<file path="config.mk">
export PLATFORM = ihp-sg13g2
export DESIGN_NAME = decode_issue
export DESIGN_NICKNAME = d
export VERILOG_FILES = /design/src/rtl/decode_issue_pkg.sv /design/src/rtl/decode_issue_inst_fifo.sv /design/src/rtl/decode_issue.sv
export SDC_FILE = /design/constraint.sdc
export NUM_CORES = 1
export LEC_CHECK = 0
export BUFFER_PORTS_ARGS = -buffer_cell sg13g2_buf_2
export CAP_MARGIN = 30
export CELL_PAD_IN_SITES_DETAIL_PLACEMENT = 1
export CELL_PAD_IN_SITES_GLOBAL_PLACEMENT = 2
export CORE_MARGIN = 17
export CORE_UTILIZATION = 43
export CTS_CLUSTER_DIAMETER = 120
export CTS_CLUSTER_SIZE = 8
export DETAILED_ROUTE_END_ITERATION = 7
export GPL_TIMING_DRIVEN = 0
export PLACE_DENSITY_LB_ADDON = 0.1
export SLEW_MARGIN = 25
export SYNTH_ARGS = -nofsm -noshare
export SYNTH_HDL_FRONTEND = slang
export SYNTH_HIERARCHICAL = 1
export SYNTH_SLANG_ARGS = --single-unit
</file>
<file path="constraint.sdc">
create_clock -name clk -period 2 [get_ports clk]
set_input_delay 0.1 -clock clk [delete_from_list [all_inputs] [get_ports clk]]
set_output_delay 0.1 -clock clk [all_outputs]
set_load 0.01 [all_outputs]
</file>
<file path="src/rtl/decode_issue_pkg.sv">
// Shared decode constants and helpers for the issue stage.
// Contents:
//   - bit positions of every field in the 32-bit instruction word
//   - issue-stage state encoding (RUN / HALT)
//   - dec_t       : decoded instruction fields
//   - decode_inst : pure combinational field extraction + immediate formation
// Datapath and ALU code import this package so that field positions live in one place.
package decode_issue_pkg;

  localparam int INST_W    = 32;
  localparam int OP_LSB    = 0;
  localparam int OP_W      = 7;
  localparam int YSEL_BIT  = 7;
  localparam int WRITE_BIT = 8;
  localparam int RD_LSB    = 9;
  localparam int RA_LSB    = 14;
  localparam int RB_LSB    = 19;
  localparam int REG_W     = 5;
  localparam int IMM_LSB   = 19;
  localparam int IMM_W     = 13;

  typedef enum logic {
    ST_RUN  = 1'b0,
    ST_HALT = 1'b1
  } state_e;

  typedef struct packed {
    logic [OP_W-1:0]   op;
    logic              y_sel;
    logic              write;
    logic [REG_W-1:0]  addr_d;
    logic [REG_W-1:0]  addr_a;
    logic [REG_W-1:0]  addr_b;
    logic [INST_W-1:0] immed;
  } dec_t;

  // The immediate overlaps addr_b; it is only meaningful when the B operand
  // is not a register, so it reads as zero for register-B instructions.
  function automatic dec_t decode_inst(input logic [INST_W-1:0] inst);
    dec_t d;
    d.op     = inst[OP_LSB +: OP_W];
    d.y_sel  = inst[YSEL_BIT];
    d.write  = inst[WRITE_BIT];
    d.addr_d = inst[RD_LSB +: REG_W];
    d.addr_a = inst[RA_LSB +: REG_W];
    d.addr_b = inst[RB_LSB +: REG_W];
    d.immed  = d.y_sel ? '0
                       : {{(INST_W-IMM_W){inst[INST_W-1]}}, inst[IMM_LSB +: IMM_W]};
    return d;
  endfunction

endpackage

</file>
<file path="src/rtl/decode_issue_inst_fifo.sv">
// Instruction FIFO for the decode/issue stage.
// Ports:
//   clk, rst_n   : clock, synchronous active-low reset
//   push_i       : write wdata_i (ignored when full or flushing)
//   pop_i        : advance the head (ignored when empty or flushing)
//   flush_i      : empty the FIFO; overrides same-cycle push/pop
//   wdata_i      : instruction word to store
//   rdata_o      : current head word (valid when count_o != 0)
//   count_o      : number of buffered entries
// Head is read combinationally so a word pushed at one edge can be issued
// on the very next edge.
module decode_issue_inst_fifo
  import decode_issue_pkg::*;
#(
  parameter int DEPTH = 4,
  parameter int WIDTH = INST_W,
  localparam int AW   = $clog2(DEPTH),
  localparam int CW   = AW + 1
) (
  input  logic             clk,
  input  logic             rst_n,
  input  logic             push_i,
  input  logic             pop_i,
  input  logic             flush_i,
  input  logic [WIDTH-1:0] wdata_i,
  output logic [WIDTH-1:0] rdata_o,
  output logic [CW-1:0]    count_o
);

  logic [WIDTH-1:0] mem [DEPTH];
  logic [AW-1:0]    wr_ptr_q, rd_ptr_q;
  logic [CW-1:0]    count_q, count_d;
  logic             do_push, do_pop;

  // Full check uses the registered count, so a full FIFO refuses a push even
  // when the head is leaving in the same cycle.
  assign do_push = push_i && !flush_i && (count_q != CW'(DEPTH));
  assign do_pop  = pop_i  && !flush_i && (count_q != '0);

  always_comb begin
    count_d = count_q;
    if (do_push && !do_pop)      count_d = count_q + CW'(1);
    else if (do_pop && !do_push) count_d = count_q - CW'(1);
  end

  // DEPTH is a power of two, so pointer overflow is the modulo wrap.
  always_ff @(posedge clk) begin
    if (!rst_n) begin
      wr_ptr_q <= '0;
      rd_ptr_q <= '0;
      count_q  <= '0;
    end else if (flush_i) begin
      wr_ptr_q <= '0;
      rd_ptr_q <= '0;
      count_q  <= '0;
    end else begin
      if (do_push) wr_ptr_q <= wr_ptr_q + AW'(1);
      if (do_pop)  rd_ptr_q <= rd_ptr_q + AW'(1);
      count_q <= count_d;
    end
  end

  // Storage carries no reset; stale words are unreachable once count is zero.
  always_ff @(posedge clk) begin
    if (rst_n && do_push) mem[wr_ptr_q] <= wdata_i;
  end

  assign rdata_o = mem[rd_ptr_q];
  assign count_o = count_q;

endmodule

</file>
<file path="src/rtl/decode_issue.sv">
// Decode and issue stage: buffers instruction words, decodes the head and
// issues one legal ALU instruction per cycle; handles HALT and illegal ops.
// Ports:
//   clk, rst_n         : clock, synchronous active-low reset
//   in_valid/in_inst   : instruction offer; accepted when in_ready
//   in_ready           : FIFO has room (from registered count)
//   stall              : downstream hold, no issue this cycle
//   flush              : drop all buffered words (and a same-cycle offer)
//   resume             : leave HALT
//   op..write          : registered fields of the last issued instruction
//   out_valid          : one-cycle pulse per issued instruction
//   halted             : in HALT state
//   illegal            : sticky, set when an unknown op is dropped
//   fifo_count         : buffered entries
module decode_issue
  import decode_issue_pkg::*;
#(
  parameter int         DEPTH   = 4,
  parameter logic [6:0] OP_MAX  = 7'd15,
  parameter logic [6:0] HALT_OP = 7'h7F
) (
  input  logic                     clk,
  input  logic                     rst_n,
  input  logic                     in_valid,
  input  logic [31:0]              in_inst,
  output logic                     in_ready,
  input  logic                     stall,
  input  logic                     flush,
  input  logic                     resume,
  output logic [6:0]               op,
  output logic [4:0]               addr_a,
  output logic [4:0]               addr_b,
  output logic [4:0]               addr_d,
  output logic [31:0]              immed,
  output logic                     y_sel,
  output logic                     write,
  output logic                     out_valid,
  output logic                     halted,
  output logic                     illegal,
  output logic [$clog2(DEPTH):0]   fifo_count
);

  localparam int CW = $clog2(DEPTH) + 1;

  state_e      state_q, state_d;
  dec_t        fields_q, fields_d;
  logic        out_valid_q, out_valid_d;
  logic        illegal_q, illegal_d;
  logic [31:0] head_word;
  dec_t        head_dec;
  logic        push, pop;

  assign in_ready = (fifo_count < CW'(DEPTH));
  assign push     = in_valid && in_ready && !flush;
  assign pop      = (state_q == ST_RUN) && !stall && !flush && (fifo_count != '0);

  decode_issue_inst_fifo #(
    .DEPTH (DEPTH),
    .WIDTH (32)
  ) inst_fifo (
    .clk     (clk),
    .rst_n   (rst_n),
    .push_i  (push),
    .pop_i   (pop),
    .flush_i (flush),
    .wdata_i (in_inst),
    .rdata_o (head_word),
    .count_o (fifo_count)
  );

  assign head_dec = decode_inst(head_word);

  // Pops only happen in RUN, so a HALT_OP pop and a resume can never
  // collide on the same edge. HALT_OP is checked first so it wins even if
  // OP_MAX is ever configured to cover it.
  always_comb begin
    state_d     = state_q;
    fields_d    = fields_q;
    out_valid_d = 1'b0;
    illegal_d   = illegal_q;
    if (state_q == ST_HALT && resume) state_d = ST_RUN;
    if (pop) begin
      if (head_dec.op == HALT_OP) begin
        state_d = ST_HALT;
      end else if (head_dec.op <= OP_MAX) begin
        fields_d    = head_dec;
        out_valid_d = 1'b1;
      end else begin
        illegal_d = 1'b1;
      end
    end
  end

  always_ff @(posedge clk) begin
    if (!rst_n) begin
      state_q     <= ST_RUN;
      fields_q    <= '0;
      out_valid_q <= 1'b0;
      illegal_q   <= 1'b0;
    end else begin
      state_q     <= state_d;
      fields_q    <= fields_d;
      out_valid_q <= out_valid_d;
      illegal_q   <= illegal_d;
    end
  end

  assign op        = fields_q.op;
  assign addr_a    = fields_q.addr_a;
  assign addr_b    = fields_q.addr_b;
  assign addr_d    = fields_q.addr_d;
  assign immed     = fields_q.immed;
  assign y_sel     = fields_q.y_sel;
  // Write strobe only accompanies an issued instruction.
  assign write     = out_valid_q & fields_q.write;
  assign out_valid = out_valid_q;
  assign halted    = (state_q == ST_HALT);
  assign illegal   = illegal_q;

endmodule
</file>
# After elaboration in Yosys (flattened, before gate mapping)
# Memory sizes are Yosys's and may differ from the RTL's. A register that Yosys moved wholly into a read port is not among the register bits.
# Index checks and enable logic that the tools add are counted.
[totals]
register_bits = 66
latchBits = 0
ram_bits = 128
mem_bits_ro = 0
wordCells = 62
n_memories = 1
[classes]
add_sub_neg = 4
multipliers = 0
div = 0
magnitude_cmp = 2
n_eq_ne = 2
shifts = 0
muxes = 11
bitwise = 6
reduce_logical = 23
[mem_list]
columns = ["memory", "depth", "width", "read_ports", "rd_ports_with_merged_regs", "wr", "line", "text"]
rows = [
  ["inst_fifo.mem", 4, 32, 1, 1, 1, "decode_issue_inst_fifo.sv:30", "logic [WIDTH-1:0] mem [DEPTH];"],
]
[ops]
columns = ["op", "n"]
rows = [
  ["32-bit two-way mux", 1],
  ["1-bit logical AND", 13],
  ["7-bit == test, second input constant", 1],
  ["7-bit by 4-bit <= comparator with 1-bit output, second input constant", 1],
  ["1-bit two-way mux", 6],
  ["3-bit two-way mux", 2],
  ["3-bit AND reduction", 2],
  ["1-bit NOT", 5],
  ["2-bit by 1-bit adder with 2-bit output, second input constant", 2],
  ["1-bit logical NOT", 4],
  ["2-bit two-way mux", 2],
  ["3-bit by 1-bit adder with 3-bit output, second input constant", 1],
  ["3-bit less-than comparator, second input constant", 1],
  ["3-bit != test, second input constant", 1],
  ["3-bit nonzero test", 1],
  ["3-bit OR reduction", 1],
  ["3-bit by 1-bit subtractor with 3-bit output, second input constant", 1],
  ["2-bit nonzero test", 1],
  ["2-bit OR reduction", 1],
  ["1-bit AND", 1],
]

# Logic depth before layout (Yosys ltp)
# Gate-level depths: netlist (run 1).
[depth]
ltp_word = 9
mapped_depth = 9
ltp_nobuf = 6

# Hierarchy
# The synthesis (run 1) kept the hierarchy.
[modules_own_cells]
columns = ["mod", "instances", "cells_each", "area_each_um2", "seq_area_each_um2"]
rows = [
  ["decode_issue_inst_fifo", 1, 376, 11227.5, 6711.5],
  ["decode_issue", 1, 249, 4165.9, 1959.6],
]

# Worst setup path after synthesis (run 1)
# No wires, ideal clock.
[synth_path]
path_kind = "reg2reg"
startpoint = "register with a tool-made name"
endpoint = "register fields_q (netlist bit immed[10])"
setup_ns = 0.122
t_arrival_ns = 1.420
required_ns = 1.878
slack_ns = 0.458
path_stages_with_launch = 9
cell_sequence = "dfrbpq_1 > buf_1 > buf_2 > mux4_1 > nor3_2 > and3_1 > buf_8 > buf_16 > mux2_1"
[synth_lines]
columns = ["item", "line", "text"]
rows = [
  ["to (signal assigned)", "decode_issue.sv:102", "fields_q <= fields_d;"],
  ["to (decl)", "decode_issue.sv:46", "dec_t fields_q, fields_d;"],
]

==> run_results.csv, run 1 <==
group,metric,value,unit
layout,postLayoutCoreUtil,57.4,%
sta,drv_fanout,1,
global_route,grt_max_degree,17,
sta,min_period,1840,ps
place,dp_hpwl,22.9,mm
hold_path,hold_end,"inst_fifo/count_o[0]",
floorplan,io_pins,101,
global_route,antenna_found_initial,0,
setup_path,cp_num_buf_inv,5,
sta,timing.setup.tns,0,ps
sta,rsz0062_at_grt,"no",
detailed_routing,wirelength_metal2,16.6,mm
detailed_routing,postRouteAntennaNets,0,
flow_run,drv_cap,0,
setup_path,required,2250,ps
floorplan,n_tap_cell,0,
sta,finalHoldViolCount,0,
cts,cts_tree,"built",
detailed_routing,wl,30.1,mm
setup_path,r2r_end,"immed[10]",
global_route,grtUsageTotal,8.12,%
cts,cts_sinks,177,
synthesis,synth_ff_type,"dfrbpq_1",
layout,multi_input_area,5510,sq um
sta,post-route-period-util,92.0,%
synthesis,syn_area_per_cell,24.6,sq um
setup_path,cp-start-kind,"flop",
setup_path,cpMaxStageDelayCell,"mux4_1",
place,portBuffers,100,
power,powerDensity,459,nW/um^2
layout,syn_to_final_growth,30.3,%
layout,nets,1060,
floorplan,die_area,49800,sq um
power,power,9220,uW
cts,clk_latency,370,ps
setup_path,crit_path_max_incr_delay,290,ps
synthesis,yosysTopAreaCellShare,56.3,%
synthesis,syn_area,15400,sq um
place,dp.cells,936,
setup_path,cp-end-kind,"flop",
synthesis,ys_seq_area_share,56.3,%
synthesis,syn_inst,625,
sta,fin_worst_skew,4.28,ps
hold_path,min_delay_path_depth,4,
sta,setup_viol,0,
sta,max_slew_margin,81.0,%
synthesis,yosysTopAreaCell,"dfrbpq_1",
hold_path,hold_path_startpoint,"flush",
layout,regArea,8670,sq um
cts,htreeDepth,5,
detailed_routing,vias_per_cell,5.25,
hold_path,hold_path.class,"in2reg",
floorplan,start_util,44.1,%
status,violations,"max-fanout violations",
power,peakVddDrop,5310,uV
global_route,overflow,0,
setup_path,crit_family,"buffers and inverters",
setup_path,worstPathCellList,"buf_2 > buf_8 > mux4_1 > nor3_2 > and3_1 > buf_8 > buf_16 > buf_2 > mux2_1",
place,gp_congestion,0.568,
layout,nFillCells,2069,
synthesis,synthDistinctLibCells,36,
floorplan,core,34900,sq um
global_route,grt_first_pass_wirelength,46.9,mm
detailed_routing,wl_metal4,22,um
detailed_routing,vias,5438,
synthesis,ys_top_cells_by_area,"dfrbpq_1, mux2_1, mux4_1",
sta,tightest_slew,476,ps
floorplan,die_y,223,um
synthesis,synth-seq-cells,177,
floorplan,rows,49,
cts,root_buffer,"buf_8",
sta,fmax,544,MHz
detailed_routing,dr.pass1.iters,4,
setup_path,rrSetupSlack,160,ps
status,status,"finished, violations left",
synthesis,synth_common_cells,"dfrbpq_1, mux2_1, buf_1",
detailed_routing,drc_errors,0,
detailed_routing,drt-initial-drc-count,136,
synthesis,yosysMostFrequentCell,"dfrbpq_1",
cts,cts_inserted_buffers,49,
synthesis,yosys_warnings,4,
setup_path,crit_fanout,8,
setup_path,reg2reg_depth,9,
cts,clk_pin_slew,30,ps
setup_path,arrival,2090,ps
detailed_routing,metal3_length,13.4,mm
floorplan,die_x,223,um
cts,cts_buffer_depth,3,
layout,n_antenna_cell,0,
sta,maxSlewViolCount,0,
layout,drive_gt1_share,18.8,%
global_route,grt_pass1_vias,6385,
detailed_routing,wl_per_cell,29.1,um
layout,final_cells,1035,
setup_path,worst-setup-path-type,"reg2reg",
power,power.leakage,0.998,uW
## power by group
| part | switching [uW] | internal, uW |
|---|---|---|
| Sequential | 68.7 | 5050 |
| Clock | 1160 | 2400 |
| Combinational | 226 | 318 |
## worst min-delay path: stages
cell and delay, ps:
buf_2 100, nor4_1 60, o21ai_1 40, a21oi_1 50
## registers in the layout, indices dropped and copies added, names as in the netlist, 2 cells and up, named ones only
name and flops:
inst_fifo/count_o 3, addr_a 5, inst_fifo/rd_ptr_q 2, inst_fifo/wr_ptr_q 2, addr_b 5, immed 13
addr_d 5, inst_fifo/mem 128, op 7
## placed cells by master, fill, tap and decap left out, types with 4 or more instances in the layout
cell type      count
and3_1             6
mux2_1           158
xnor2_1            4
buf_8             44
buf_4              9
buf_16            21
a21oi_1            5
nor2_1            16
nand3b_1           4
and2_1            53
tiehi            177
mux4_1            32
dfrbpq_1         176
o21ai_1            4
inv_1             37
nor3_1            17
nor2b_1            4
dlygate4sd3_1     36
mux2_2             4
buf_1             96
buf_2            109
## logic make-up after synthesis
family / count (synthesis) / share of synthesized area, %
XOR/XNOR: 4 / 0.377
other: 2 / 0.0943
buffers and inverters: 117 / 7.79
AO/OA/AOI/OAI: 13 / 0.896
multiplexers: 194 / 27.1
flip-flops: 177 / 56.3
AND/OR/NAND/NOR: 118 / 7.45
## through the flow
| step | hold slack (ps) | area [sq um] | setup slack (ps) |
|---|---|---|---|
| 4_1_cts | 13.2 | 20100 | 18.0 |
| 3_3_place_gp | 268 | 17600 | 110 |
| 6_report | 29.1 | 20100 | 161 |
| 5_1_grt | 26.9 | 20100 | 16.0 |
| 3_5_place_dp | 273 | 17800 | -454 |
| 2_1_floorplan | 229 | 16700 | 458 |
## metal layers
metal,vias up,part of all wire (%),track usage [%]
Metal1,2941,-,-
Metal3,6,45,13.2
Metal5,-,0,0
Metal2,2491,55,20.0
Metal4,0,0.073,0
## final cells by class
class	instances	share of cell area [%]
timing repair buffer	174	9.13
buffer	92	5.27
clock buffer	49	7.50
clock inverter	15	0.407
sequential	177	43.2
inverter	22	0.597
tie	177	6.40
multi-input combinational	329	27.5
## how the worst max path moves through the flow
stage | startpoint | end | slack [ps] | cells past startpoint
floorplan | flop | immed[10] | 460 | 8
global placement | flop | addr_d[4] | 110 | 8
detailed placement | flop | addr_d[2] | -450 | 10
CTS | flop | immed[10] | 20 | 10
global route | flop | addr_d[1] | 20 | 9
finish | flop | immed[10] | 160 | 9
## repair_timing
action / in CTS / in global routing
hold endpoints to repair: 131 / 0
setup buffers: 2 / 0
endpoints found under the setup margin: 63 / 24
pin swaps: 2 / 0
resized for setup: 7 / 2
hold buffers: 36 / 0
Note: power is estimated with default switching activity, not from simulation.
==> run 2: changes to the inputs <==
--- a/config.mk
+++ b/config.mk
@@ -5,15 +5,15 @@
 export SDC_FILE = /design/constraint.sdc
 export NUM_CORES = 1
 export LEC_CHECK = 0
-export BUFFER_PORTS_ARGS = -buffer_cell sg13g2_buf_2
-export CAP_MARGIN = 30
+export CAP_MARGIN = 0
 export CELL_PAD_IN_SITES_DETAIL_PLACEMENT = 1
 export CELL_PAD_IN_SITES_GLOBAL_PLACEMENT = 2
 export CORE_MARGIN = 17
-export CORE_UTILIZATION = 43
+export CORE_UTILIZATION = 45
 export CTS_CLUSTER_DIAMETER = 120
 export CTS_CLUSTER_SIZE = 8
 export DETAILED_ROUTE_END_ITERATION = 7
+export DONT_BUFFER_PORTS = 1
 export GPL_TIMING_DRIVEN = 0
 export PLACE_DENSITY_LB_ADDON = 0.1
 export SLEW_MARGIN = 25
==> run 2 against run 1 <==
The run still ends with max-fanout violations unresolved. Global-route usage increased by 0.056 points. Combinational power is 2% lower. Sequential power about the same. Hold slack improved by 17 ps. Clock power hardly changed. Clock-buffer cell count did not move. Worst setup slack worse by 38 ps. Critical path depth is the same. Die area fell by 3.8%. Highest routed layer unchanged. Sequential share of layout area up 2.0 points.
==> run_results.csv, run 2 (synthesis results as in run 1) <==
group,metric,value,unit
floorplan,rows,48,
floorplan,die_area,47900,sq um
layout,regMostFlops,"inst_fifo/mem",
setup_path,crit_fanout,8,
layout,largest_reg_flops,128,
sta,tightest_slew,457,ps
place,placed_area,16900,sq um
cts,htreeDepth,5,
setup_path,required,2250,ps
layout,nets,962,
layout,nFillCells,1941,
setup_path,cp-start-kind,"flop",
detailed_routing,drc_errors,0,
setup_path,crit_end,"op[3]",
detailed_routing,postRouteAntennaNets,0,
status,status,"finished, violations left",
detailed_routing,dr.pass1.iters,4,
setup_path,r2r_end,"op[3]",
setup_path,cp-end-kind,"flop",
setup_path,reg2reg_depth,9,
global_route,grtUsageTotal,8.17,%
cts,root_buffer,"buf_8",
floorplan,io_pins,101,
global_route,overflow,0,
power,power.leakage,0.957,uW
layout,fin_area,19200,sq um
floorplan,die_y,219,um
sta,fmax,533,MHz
setup_path,rrSetupSlack,120,ps
global_route,grt_first_pass_wirelength,44.5,mm
global_route,antenna_found_initial,0,
cts,cts_inserted_buffers,49,
sta,post-route-period-util,93.8,%
layout,multi_input_area,5510,sq um
detailed_routing,vias_per_cell,5.47,
sta,timing.setup.tns,0,ps
setup_path,cpMaxStageDelayCell,"mux4_1",
setup_path,worstPathCellList,"buf_2 > buf_8 > mux4_1 > nor3_2 > and3_2 > buf_8 > buf_16 > buf_2 > mux2_1",
layout,regArea,8670,sq um
detailed_routing,wl_metal4,18,um
hold_path,hold_path.class,"in2reg",
sta,setup_viol,0,
detailed_routing,wl,28.8,mm
cts,clk_latency,370,ps
layout,n_antenna_cell,0,
place,gp_congestion,0.516,
sta,maxSlewViolCount,0,
power,powerDensity,479,nW/um^2
detailed_routing,drt-initial-drc-count,166,
cts,clk_pin_slew,30,ps
cts,cts_tree,"built",
detailed_routing,vias,5125,
global_route,grt_max_degree,17,
place,dp_hpwl,21.9,mm
power,peakVddDrop,5180,uV
place,portBuffers,0,
sta,drv_fanout,1,
sta,finalHoldViolCount,0,
detailed_routing,wirelength_metal2,15.6,mm
floorplan,n_tap_cell,0,
layout,layout_commonest_cell,"tiehi",
cts,cts_buffer_depth,3,
setup_path,worst-setup-path-type,"reg2reg",
setup_path,crit_path_max_incr_delay,300,ps
floorplan,core,33400,sq um
power,power,9200,uW
floorplan,start_util,46.0,%
sta,fin_worst_skew,8.43,ps
floorplan,die_x,219,um
detailed_routing,wl_per_cell,30.7,um
layout,layout_common_cells,"tiehi, dfrbpq_1, mux2_1",
cts,cts_sinks,177,
sta,max_slew_margin,81.8,%
sta,min_period,1880,ps
global_route,grt_pass1_vias,6050,
layout,syn_to_final_growth,24.6,%
setup_path,arrival,2120,ps
layout,drive_gt1_share,10.8,%
detailed_routing,metal3_length,13.1,mm
status,violations,"max-fanout violations",
flow_run,drv_cap,0,
-- run 2: what timing repair did --
item	in CTS	in global routing
resized for setup	9	6
setup buffers	2	1
setup endpoints to repair	82	29
hold endpoints to repair	136	0
pin swaps	2	0
hold buffers	37	0
-- run 2: report_power, final --
group	total, uW	switching [uW]	internal, uW
clock network	3550	1150	2400
registers	5120	67.1	5050
logic	531	228	303
total	9200	1450	7750
-- run 2: final cells by class --
type / instances / area share [%]
multi-input cells: 329 / 28.7
clock buffers: 49 / 7.84
clock inverters: 15 / 0.426
inverters: 22 / 0.624
repair buffers: 76 / 4.99
tie cells: 177 / 6.70
flip-flops and latches: 177 / 45.2
plain buffers: 92 / 5.51
-- run 2: metal layers --
metal	vias up	global-route usage, %	share of wire, %
Metal4	0	0	0.063
Metal1	2751	-	-
Metal3	6	13.5	46
Metal2	2368	19.8	54
Metal5	-	0	0
-- run 2: critical path: cells and delay by family, from the launching register on --
family | cells | cell delay, ps
simple gates | 2 | 350
flops | 1 | 250
buf+inv | 5 | 640
mux | 2 | 510
-- run 2: worst min path at each step --
stage                      startpoint                   end  slack (ps)  depth (start not counted)
after floorplan           in_inst[10]  inst_fifo/mem[2][10]         230                          1
after global placement    in_inst[10]  inst_fifo/mem[3][10]         230                          1
after detailed placement   in_inst[1]   inst_fifo/mem[3][1]         230                          1
after CTS                       rst_n   inst_fifo/mem[1][0]          40                          3
after global routing            rst_n             addr_b[3]          50                          3
final                           rst_n   inst_fifo/mem[1][0]          50                          3
-- run 2: through the flow --
stage | cells | util, % | hold WS [ps] | worst slack, ps
global route | 937 | 57.4 | 48.0 | -0.458
finish | 937 | 57.4 | 46.0 | 123
floorplan | 800 | - | 229 | 458
CTS | 937 | 57.3 | 40.3 | 25.4
global placement | 800 | 49.8 | 232 | 97.0
detailed placement | 836 | 50.6 | 232 | -519
